$ cat src/rtl/dp_vpi_bridge_mc.sv
// Multi-channel DP<->VPI bridge: per-channel FWFT request/response FIFOs,
// round-robin merge into one tagged VPI request stage, tag-steered responses.
module dp_vpi_bridge_mc #(
  parameter int NUM_CH     = 4,
  parameter int CH_BITS    = 2,
  parameter int DATA_WIDTH = 32,
  parameter int ADDR_WIDTH = 31,
  parameter int TID_WIDTH  = 16,
  parameter int REQ_AW     = 2,
  parameter int RSP_AW     = 2,
  parameter int AFULL_LVL  = 3,
  parameter int REQ_W      = TID_WIDTH + 1 + ADDR_WIDTH + DATA_WIDTH,
  parameter int RSP_W      = TID_WIDTH + DATA_WIDTH
) (
  input  logic                      clk_i,
  input  logic                      rst_ni,
  input  logic [NUM_CH*REQ_W-1:0]   dp_req_data_i,
  input  logic [NUM_CH-1:0]         dp_req_wr_i,
  output logic [NUM_CH-1:0]         dp_req_full_o,
  output logic [NUM_CH-1:0]         dp_req_afull_o,
  output logic [REQ_W-1:0]          vpi_req_data_o,
  output logic [CH_BITS-1:0]        vpi_req_ch_o,
  output logic                      vpi_req_valid_o,
  input  logic                      vpi_req_rd_i,
  input  logic [RSP_W-1:0]          vpi_rsp_data_i,
  input  logic [CH_BITS-1:0]        vpi_rsp_ch_i,
  input  logic                      vpi_rsp_wr_i,
  output logic [NUM_CH-1:0]         vpi_rsp_full_o,
  output logic [NUM_CH*RSP_W-1:0]   dp_rsp_data_o,
  output logic [NUM_CH-1:0]         dp_rsp_valid_o,
  input  logic [NUM_CH-1:0]         dp_rsp_rd_i,
  output logic [2*NUM_CH-1:0]       err_ovf_o,
  output logic [NUM_CH:0]           err_unf_o
);

  localparam int REQ_DEPTH = 1 << REQ_AW;
  localparam int RSP_DEPTH = 1 << RSP_AW;
  localparam logic [REQ_AW:0] REQ_FULL_CNT  = (REQ_AW+1)'(REQ_DEPTH);
  localparam logic [REQ_AW:0] REQ_AFULL_CNT = (REQ_AW+1)'(AFULL_LVL);
  localparam logic [RSP_AW:0] RSP_FULL_CNT  = (RSP_AW+1)'(RSP_DEPTH);

  logic [NUM_CH-1:0] req_empty, req_pop, req_ovf_set;
  logic [REQ_W-1:0]  req_head [NUM_CH];
  logic [NUM_CH-1:0] rsp_ovf_set, rsp_unf_set;

  logic                load;
  logic                gnt_found;
  logic [CH_BITS-1:0]  gnt_ch, arb_idx;
  logic                out_valid_q;
  logic [REQ_W-1:0]    out_data_q;
  logic [CH_BITS-1:0]  out_ch_q, last_grant_q;
  logic [2*NUM_CH-1:0] err_ovf_q;
  logic [NUM_CH:0]     err_unf_q;

  for (genvar c = 0; c < NUM_CH; c++) begin : g_ch
    logic [REQ_AW-1:0] req_wp_q, req_rp_q;
    logic [REQ_AW:0]   req_cnt_q, req_cnt_d;
    logic [REQ_W-1:0]  req_mem_q [REQ_DEPTH];
    logic              req_full, req_push;
    logic [RSP_AW-1:0] rsp_wp_q, rsp_rp_q;
    logic [RSP_AW:0]   rsp_cnt_q, rsp_cnt_d;
    logic [RSP_W-1:0]  rsp_mem_q [RSP_DEPTH];
    logic              rsp_full, rsp_empty, rsp_push, rsp_pop, rsp_wr_sel;

    // Full is judged on registered count only, so a same-cycle pop never rescues a push.
    assign req_full         = (req_cnt_q == REQ_FULL_CNT);
    assign req_empty[c]     = (req_cnt_q == '0);
    assign req_push         = dp_req_wr_i[c] && !req_full;
    assign req_ovf_set[c]   = dp_req_wr_i[c] && req_full;
    assign req_head[c]      = req_mem_q[req_rp_q];
    assign dp_req_full_o[c]  = req_full;
    assign dp_req_afull_o[c] = (req_cnt_q >= REQ_AFULL_CNT);

    always_comb begin
      req_cnt_d = req_cnt_q;
      if (req_push && !req_pop[c])      req_cnt_d = req_cnt_q + (REQ_AW+1)'(1);
      else if (!req_push && req_pop[c]) req_cnt_d = req_cnt_q - (REQ_AW+1)'(1);
    end

    always_ff @(posedge clk_i or negedge rst_ni) begin
      if (!rst_ni) begin
        req_wp_q  <= '0;
        req_rp_q  <= '0;
        req_cnt_q <= '0;
      end else begin
        if (req_push)   req_wp_q <= req_wp_q + REQ_AW'(1);
        if (req_pop[c]) req_rp_q <= req_rp_q + REQ_AW'(1);
        req_cnt_q <= req_cnt_d;
      end
    end

    always_ff @(posedge clk_i) begin
      if (req_push) req_mem_q[req_wp_q] <= dp_req_data_i[c*REQ_W +: REQ_W];
    end

    assign rsp_wr_sel        = vpi_rsp_wr_i && (vpi_rsp_ch_i == CH_BITS'(c));
    assign rsp_full          = (rsp_cnt_q == RSP_FULL_CNT);
    assign rsp_empty         = (rsp_cnt_q == '0);
    assign rsp_push          = rsp_wr_sel && !rsp_full;
    assign rsp_pop           = dp_rsp_rd_i[c] && !rsp_empty;
    assign rsp_ovf_set[c]    = rsp_wr_sel && rsp_full;
    assign rsp_unf_set[c]    = dp_rsp_rd_i[c] && rsp_empty;
    assign vpi_rsp_full_o[c] = rsp_full;
    assign dp_rsp_valid_o[c] = !rsp_empty;
    // Memory is not reset, so the head is masked to keep the bus at zero when empty.
    assign dp_rsp_data_o[c*RSP_W +: RSP_W] = rsp_empty ? '0 : rsp_mem_q[rsp_rp_q];

    always_comb begin
      rsp_cnt_d = rsp_cnt_q;
      if (rsp_push && !rsp_pop)      rsp_cnt_d = rsp_cnt_q + (RSP_AW+1)'(1);
      else if (!rsp_push && rsp_pop) rsp_cnt_d = rsp_cnt_q - (RSP_AW+1)'(1);
    end

    always_ff @(posedge clk_i or negedge rst_ni) begin
      if (!rst_ni) begin
        rsp_wp_q  <= '0;
        rsp_rp_q  <= '0;
        rsp_cnt_q <= '0;
      end else begin
        if (rsp_push) rsp_wp_q <= rsp_wp_q + RSP_AW'(1);
        if (rsp_pop)  rsp_rp_q <= rsp_rp_q + RSP_AW'(1);
        rsp_cnt_q <= rsp_cnt_d;
      end
    end

    always_ff @(posedge clk_i) begin
      if (rsp_push) rsp_mem_q[rsp_wp_q] <= vpi_rsp_data_i;
    end
  end

  // Round-robin search starts one past the last granted channel.
  always_comb begin
    load      = !out_valid_q || vpi_req_rd_i;
    gnt_found = 1'b0;
    gnt_ch    = '0;
    arb_idx   = '0;
    for (int k = 1; k <= NUM_CH; k++) begin
      arb_idx = last_grant_q + CH_BITS'(k);
      if (!gnt_found && !req_empty[arb_idx]) begin
        gnt_found = 1'b1;
        gnt_ch    = arb_idx;
      end
    end
    for (int c = 0; c < NUM_CH; c++) begin
      req_pop[c] = load && gnt_found && (gnt_ch == CH_BITS'(c));
    end
  end

  always_ff @(posedge clk_i or negedge rst_ni) begin
    if (!rst_ni) begin
      out_valid_q  <= 1'b0;
      out_data_q   <= '0;
      out_ch_q     <= '0;
      last_grant_q <= CH_BITS'(NUM_CH - 1);
    end else if (load) begin
      if (gnt_found) begin
        out_valid_q  <= 1'b1;
        out_data_q   <= req_head[gnt_ch];
        out_ch_q     <= gnt_ch;
        last_grant_q <= gnt_ch;
      end else begin
        out_valid_q  <= 1'b0;
      end
    end
  end

  always_ff @(posedge clk_i or negedge rst_ni) begin
    if (!rst_ni) begin
      err_ovf_q <= '0;
      err_unf_q <= '0;
    end else begin
      err_ovf_q <= err_ovf_q | {rsp_ovf_set, req_ovf_set};
      err_unf_q <= err_unf_q | {vpi_req_rd_i && !out_valid_q, rsp_unf_set};
    end
  end

  assign vpi_req_valid_o = out_valid_q;
  assign vpi_req_data_o  = out_data_q;
  assign vpi_req_ch_o    = out_ch_q;
  assign err_ovf_o       = err_ovf_q;
  assign err_unf_o       = err_unf_q;

endmodule
$ cat config.mk
export PLATFORM = asap7
export DESIGN_NAME = dp_vpi_bridge_mc
export DESIGN_NICKNAME = d
export VERILOG_FILES = /design/src/rtl/dp_vpi_bridge_mc.sv
export SDC_FILE = /design/constraint.sdc
export NUM_CORES = 2
export LEC_CHECK = 0
export BUFFER_PORTS_ARGS = -buffer_cell BUFx2_ASAP7_75t_R
export CAP_MARGIN = 5
export CORE_MARGIN = 2
export CORE_UTILIZATION = 42
export CORNER = BC
export CTS_CLUSTER_SIZE = 14
export DETAILED_ROUTE_END_ITERATION = 10
export PLACE_DENSITY = 0.7
export SETUP_SLACK_MARGIN = 20.0
export SLEW_MARGIN = 20
export SYNTH_ARGS = -nofsm -noshare
export SYNTH_HDL_FRONTEND = slang
export SYNTH_SLANG_ARGS = --single-unit
$ cat constraint.sdc
# times in ps, capacitances in fF
create_clock -name clk_i -period 380 [get_ports clk_i]
set_input_delay 57 -clock clk_i [delete_from_list [all_inputs] [get_ports clk_i]]
set_output_delay 57 -clock clk_i [all_outputs]
set_load 0.5 [all_outputs]
# After elaboration in Yosys (flattened, before gate mapping)
# Memory sizes are Yosys's and may differ from the RTL's.
# Cells that the tools add are included.
# word_totals
ram_bits,2048
memories,8
reg_bits,154
in_bits,382
out_inout_bits,304
# mem_list
name,depth,width,rd,rd_ports_with_merged_regs,wr,line_no,rtl
g_ch[0].req_mem_q,4,80,1,0,1,58,logic [REQ_W-1:0] req_mem_q [REQ_DEPTH];
g_ch[1].req_mem_q,4,80,1,0,1,58,
g_ch[2].req_mem_q,4,80,1,0,1,58,
g_ch[3].req_mem_q,4,80,1,0,1,58,
g_ch[0].rsp_mem_q,4,48,1,0,1,62,logic [RSP_W-1:0] rsp_mem_q [RSP_DEPTH];
g_ch[1].rsp_mem_q,4,48,1,0,1,62,
2 more memories,-,-,-,-,-,-,
# op_classes
n_addsub,35
n_reduce_logical,107
magnitude_cmp,9
n_bitwise,3
muxes,56
eq_ne,14
# op_table
op,n
two-way mux 48 bit,4
binary-select mux 80 bit (select 2 bit),1
two-way mux 80 bit,2
logical AND 1 bit,53
two-way mux 3 bit,16
"adder 2 x 1 -> 2 bit, second input constant",17
zero test 1 bit,34
two-way mux 1 bit,25
"adder 3 x 1 -> 3 bit, second input constant",8
"== test 3 bit, second input constant",8
zero test 3 bit,8
"subtractor 3 x 1 -> 3 bit, second input constant",8
nonzero test 2 bit,8
">= comparator 3 x 2 -> 1 bit, second input constant",4
"< comparator 2 x 3 -> 1 bit, second input constant",4
binary-select mux 1 bit (select 2 bit),4
"== test 2 bit, second input constant",4
two-way mux 2 bit,4
bitwise OR 8 bit,1
bitwise OR 5 bit,1
"adder 2 bit, second input constant",2
"== test 2 x 1 -> 1 bit, second input constant",2
zero test 2 bit,2
">= comparator 3 bit, second input constant",1
3 further kinds,3

# Longest topological paths before layout
# depth
depth_word,17
ltp_mapped,12
mapped_depth_nobuf,10

# Least setup slack after synthesis
# Ideal clock, no wire load.
# synth_path
path_kind,register -> register
from,register g_ch[1].req_cnt_q[1]
to,register g_ch[1].req_cnt_q[2]
setup_time_ps,15.2
period_less_slack_ps,295.8
path_stages_with_launch,12
n_path_buf,1
arrival_time_ps,280.6
setup_slack_ps,84.2
required_time_ps,364.8
path_cell_list,DFFASRHQNx1 > NAND3x1 > AO221x1 > AOI21x1 > BUFx3 > OR3x2 > AND2x2 > FAx1 > INVx1 > AND5x1 > AO21x1 > XNOR2x1
# synth_between
elab_chain_cells,17
word_cells_on_any_way,40
cone_classes,2 x add/sub; 2 x eq/ne; 18 x mux; 18 x reduce/logical
# synth_lines
item,line_no,rtl
start: declaration,57,"logic [REQ_AW:0] req_cnt_q, req_cnt_d;"
start signal: assignment,88,req_cnt_q <= req_cnt_d;
zero test 3 bit,67,assign req_empty[c] = (req_cnt_q == '0);
binary-select mux 1 bit (select 2 bit),139,if (!gnt_found && !req_empty[arb_idx]) begin
two-way mux 1 bit (implied by the code),139,
zero test 1 bit,139,
logical AND 1 bit,139,
two-way mux 1 bit,139,
zero test 1 bit,139,
logical AND 1 bit,139,
two-way mux 1 bit,139,
zero test 1 bit,139,
logical AND 1 bit,139,
two-way mux 2 bit / two-way mux 1 bit (equally long branches),139,
== test 2 x 1 -> 1 bit / logical AND 1 bit (equally long branches),145,req_pop[c] = load && gnt_found && (gnt_ch == CH_BITS'(c));
logical AND 1 bit,145,
zero test 1 bit,76,if (req_push && !req_pop[c]) req_cnt_d = req_cnt_q + (REQ_AW+1)'(1);
logical AND 1 bit,76,
two-way mux 3 bit / nonzero test 2 bit (equally long branches),-,
# Parallel ways exist; a longest one is shown, timed or not. The select of a mux whose other input is x is not followed.
# A chain may end at the register's enable or synchronous reset.

# Worst setup path after layout
# layout_path
from,register g_ch[1].rsp_rp_q[1]
to,output port dp_rsp_data_o[59]
# layout_between
elab_chain_cells,2
# layout_lines
item,line_no,rtl
start: declaration,60,"logic [RSP_AW-1:0] rsp_wp_q, rsp_rp_q;"
start signal: assignment,121,if (rsp_pop) rsp_rp_q <= rsp_rp_q + RSP_AW'(1);
memory read (4 x 48 bit),-,
two-way mux 48 bit,106,assign dp_rsp_data_o[c*RSP_W +: RSP_W] = rsp_empty ? '0 : rsp_mem_q[rsp_rp_q];
end: declaration,29,"output logic [NUM_CH*RSP_W-1:0] dp_rsp_data_o,"
# No other way between the ends.

==> impl_metrics.csv <==
group,metric,value,unit
global_route,grt_pass1_wl,57.29,mm
clock_network,cts.sink_count,2202,
cells_and_area,antennaDiodeCount,0,
cells_and_area,areaGrowthSynthToFinish,18.87,%
sta,fin_crit,350.5,ps
die,floorplan.die_area,3929,sq um
critical_path,timing.critical_path.slowest_stage_cell,"OA211x2",
yosys,share_of_synthesized_registers_carrying_an_async_set_or_reset,6.994,%
critical_path,crit_path_max_incr_delay,57,ps
yosys,synth.distinct_cells,42,
routing,residual_drc,0,
power_and_ir_drop,power_leakage,1025,nW
yosys,post_synth_instance_area,1446,sq um
sta,post_route_worst_setup_slack,29.51,ps
sta,fin_worst_skew,13.48,ps
die,fp.coreArea,3417,sq um
critical_path,worstPathMaxFanout,45,
power_and_ir_drop,p_per_area,33320,nW/um^2
placement,place_worst_setup_slack,87.78,ps
yosys,synth_cells,11490,
placement,place.detailed.hpwl,27.28,mm
sta,timing.max_slew.rel_slack,19.28,%
routing,first_iter_violations,2366,
sta,timing.setup.tns,0,ps
die,die_height,62.68,um
routing,number_of_antenna_violating_nets_in_the_routed_design,0,
sta,timing_max_transition_violations_final,0,
clock_network,cts_tree,"built",
sta,final_min_period_over_clock_period,92.23,%
sta,fmax,2853,MHz
power_and_ir_drop,max_rail_drop_vdd,11470,uV
routing,viasPerCell,7.378,
routing,routed_vias,107200,
routing,detail_route.wl_per_cell,2.746,um
routing,routed_wirelength,39.92,mm
die,floorplan.die.width,62.68,um
cells_and_area,nets,14220,
yosys,synth.top_cells.by_area,"DFFHQNx1, AO21x1, NOR2x1",
die,design.portCount,686,
clock_network,cts-root-buf,"BUFx16f",
die,cell_rows,216,
yosys,ys_warn_count,1,
clock_network,cts_max_path_buffers,4,
cells_and_area,seq_area,655.6,sq um
placement,buffer_ports.inserted,685,
yosys,synth_flop_cell,"DFFHQNx1",
global_route,grt_use_total,11.73,%
yosys,netlist.top_cell.by_area,"DFFHQNx1",
critical_path,cp_num_buf_inv,2,
critical_path,worstPathArrival,293,ps
routing,pre_antenna_drt_iters,4,
clock_network,path_clk_slew,11,ps
cells_and_area,drive_above_1_share,32.42,%
critical_path,worst_setup_path_end_kind,"output pin",
hold_path,class_of_the_tightest_hold_or_removal_check,"input pin to flop",
critical_path,critPathTopFamily,"compound AO/OA/AOI/OAI gates",
die,initial_utilization,42.33,%
clock_network,tritoncts.num_buffers,179,
sta,setup_repair_after_global_routing_missed_its_margin,"yes",
flow_run,maxCapViolCount,0,
yosys,synthDominantCellAreaShare,41.29,%
global_route,gr_overflow_total,0,
global_route,vias_in_the_first_global_route,94480,
critical_path,start_kind,"flop",
critical_path,cp_cell_sequence,"BUFx6f, OA211x2, OA21x2, BUFx2",
critical_path,crit_type,"flop to output pin",
clock_network,clk-insertion-delay-late,107,ps
yosys,number_of_synthesized_register_bits,2202,
yosys,synth-seq-area-share,45.33,%
yosys,synth.most_common_cell,"AO21x1",
yosys,synthesis.area_per_instance,0.1259,sq um
critical_path,reg2reg_slack,38,ps
global_route,pin_count_of_the_biggest_net_entering_global_routing,109,
placement,finalWeightedCongestion,0.6154,
sta,worst_hold_slack_after_final_layout,16.06,ps
sta,tightest_slew,258.3,ps
cells_and_area,multiInputGateArea,671.4,sq um
clock_network,htree_num_levels,4,
cells_and_area,fillCellCount,16570,
yosys,synth_top_cells_by_count,"AO21x1, NOR2x1, DFFHQNx1, INVx1, BUFx2",
critical_path,critical_path_required,323,ps
outcome,status,"finished clean",
sta,fin_hold_viols,0,
sta,finalSetupViolCount,0,
area by class of cell:
cell class	instances	share of cell area [%]
Timing Repair Buffer	2963	13.43
Clock buffer	225	4.804
Tie cell	154	0.3918
Tap cell	650	1.103
Inverter	1175	2.996
Sequential cell	2202	38.13
Multi-Input combinational cell	7161	39.05
Clock inverter	6	0.09414
cell usage in the layout, fill, tap and decap left out, drive strengths merged, types with 101 or more instances in the layout:
| cell type | count |
|---|---|
| DFFASRHQN | 154 |
| OA211 | 915 |
| DFFHQN | 2048 |
| AND3 | 101 |
| BUF | 3188 |
| NOR2 | 2199 |
| OR3 | 183 |
| NAND2 | 912 |
| TIEHI | 154 |
| INV | 1178 |
| OA21 | 219 |
| AO21 | 2364 |
report_power, final:
part	switching, mW	total (mW)	internal [mW]
Sequential	3.60	20.8	17.2
Clock	3.42	9.94	6.52
Combinational	12.3	26.5	14.2
tightest hold or removal path, stage by stage:
cell,delay (ps)
BUFx2,10
BUFx2,14
BUFx2,13
OR3x1,19
OAI21x1,9
logic make-up after synthesis:
kind of cell | count (synthesis) | share of synthesized area, %
AOI/OAI and AO/OA | 3659 | 24.79
and+or+nand+nor | 3449 | 20.91
DFF | 2202 | 45.33
buffers and inverters | 2122 | 8.371
xor gates and xnor gates | 52 | 0.5837
adders and majority gates | 1 | 0.01411
other | 1 | 0.003024
path summary, 6_finish.rpt:
path,from,depth (start not counted),to
min in group asynchronous,rst_ni,5,err_ovf_o[1]
hold / removal,vpi_rsp_ch_i[0],5,err_ovf_o[4]
hold reg to reg,err_ovf_o[4],1,err_ovf_o[4]
setup / recovery,g_ch[1].rsp_rp_q[1],4,dp_rsp_data_o[59]
max in group asynchronous,rst_ni,6,vpi_req_data_o[42]
setup reg to reg,g_ch[0].req_rp_q[0],6,vpi_req_data_o[3]
state kept, by name (all words and copies together), names as in the netlist:
signal / cells
g_ch.req_mem_q: 1280
g_ch.req_cnt_q: 12
g_ch.rsp_mem_q: 768
vpi_req_ch_o: 2
g_ch.req_wp_q: 8
last_grant_q: 2
g_ch.rsp_cnt_q: 12
err_ovf_o: 8
vpi_req_data_o: 80
g_ch.rsp_rp_q: 8
g_ch.req_rp_q: 8
err_unf_o: 5
g_ch.rsp_wp_q: 8
vpi_req_valid_o: 1
repair_timing:
action	CTS	global route
gates cloned	16	2
setup buffers	21	2
hold buffers	1955	0
resized for setup	86	10
pin swaps	56	37
endpoints found under the setup margin	179	72
endpoints found under the hold margin	2195	0
per-stage QoR:
| step | util, % | instance area [sq um] | total power [mW] | cells |
|---|---|---|---|---|
| finish | 50.31 | 1719 | 57.28 | 14540 |
| global route | 50.31 | 1719 | 58.95 | 14540 |
| CTS | 50.28 | 1718 | 57.15 | 14530 |
| detailed placement | 43.46 | 1485 | 45.78 | 12310 |
| global placement | 43.46 | 1485 | 45.64 | 12310 |
| floorplan | - | 1453 | 41.28 | 11640 |
per-layer routing:
layer  wire (um)  GRT usage [%]
M7             2              0
M6            95         0.2138
M5          1665          3.046
M4          4711          3.451
M3         20490          25.84
M2         12960          24.29
(Power assumes the default switching activity.)
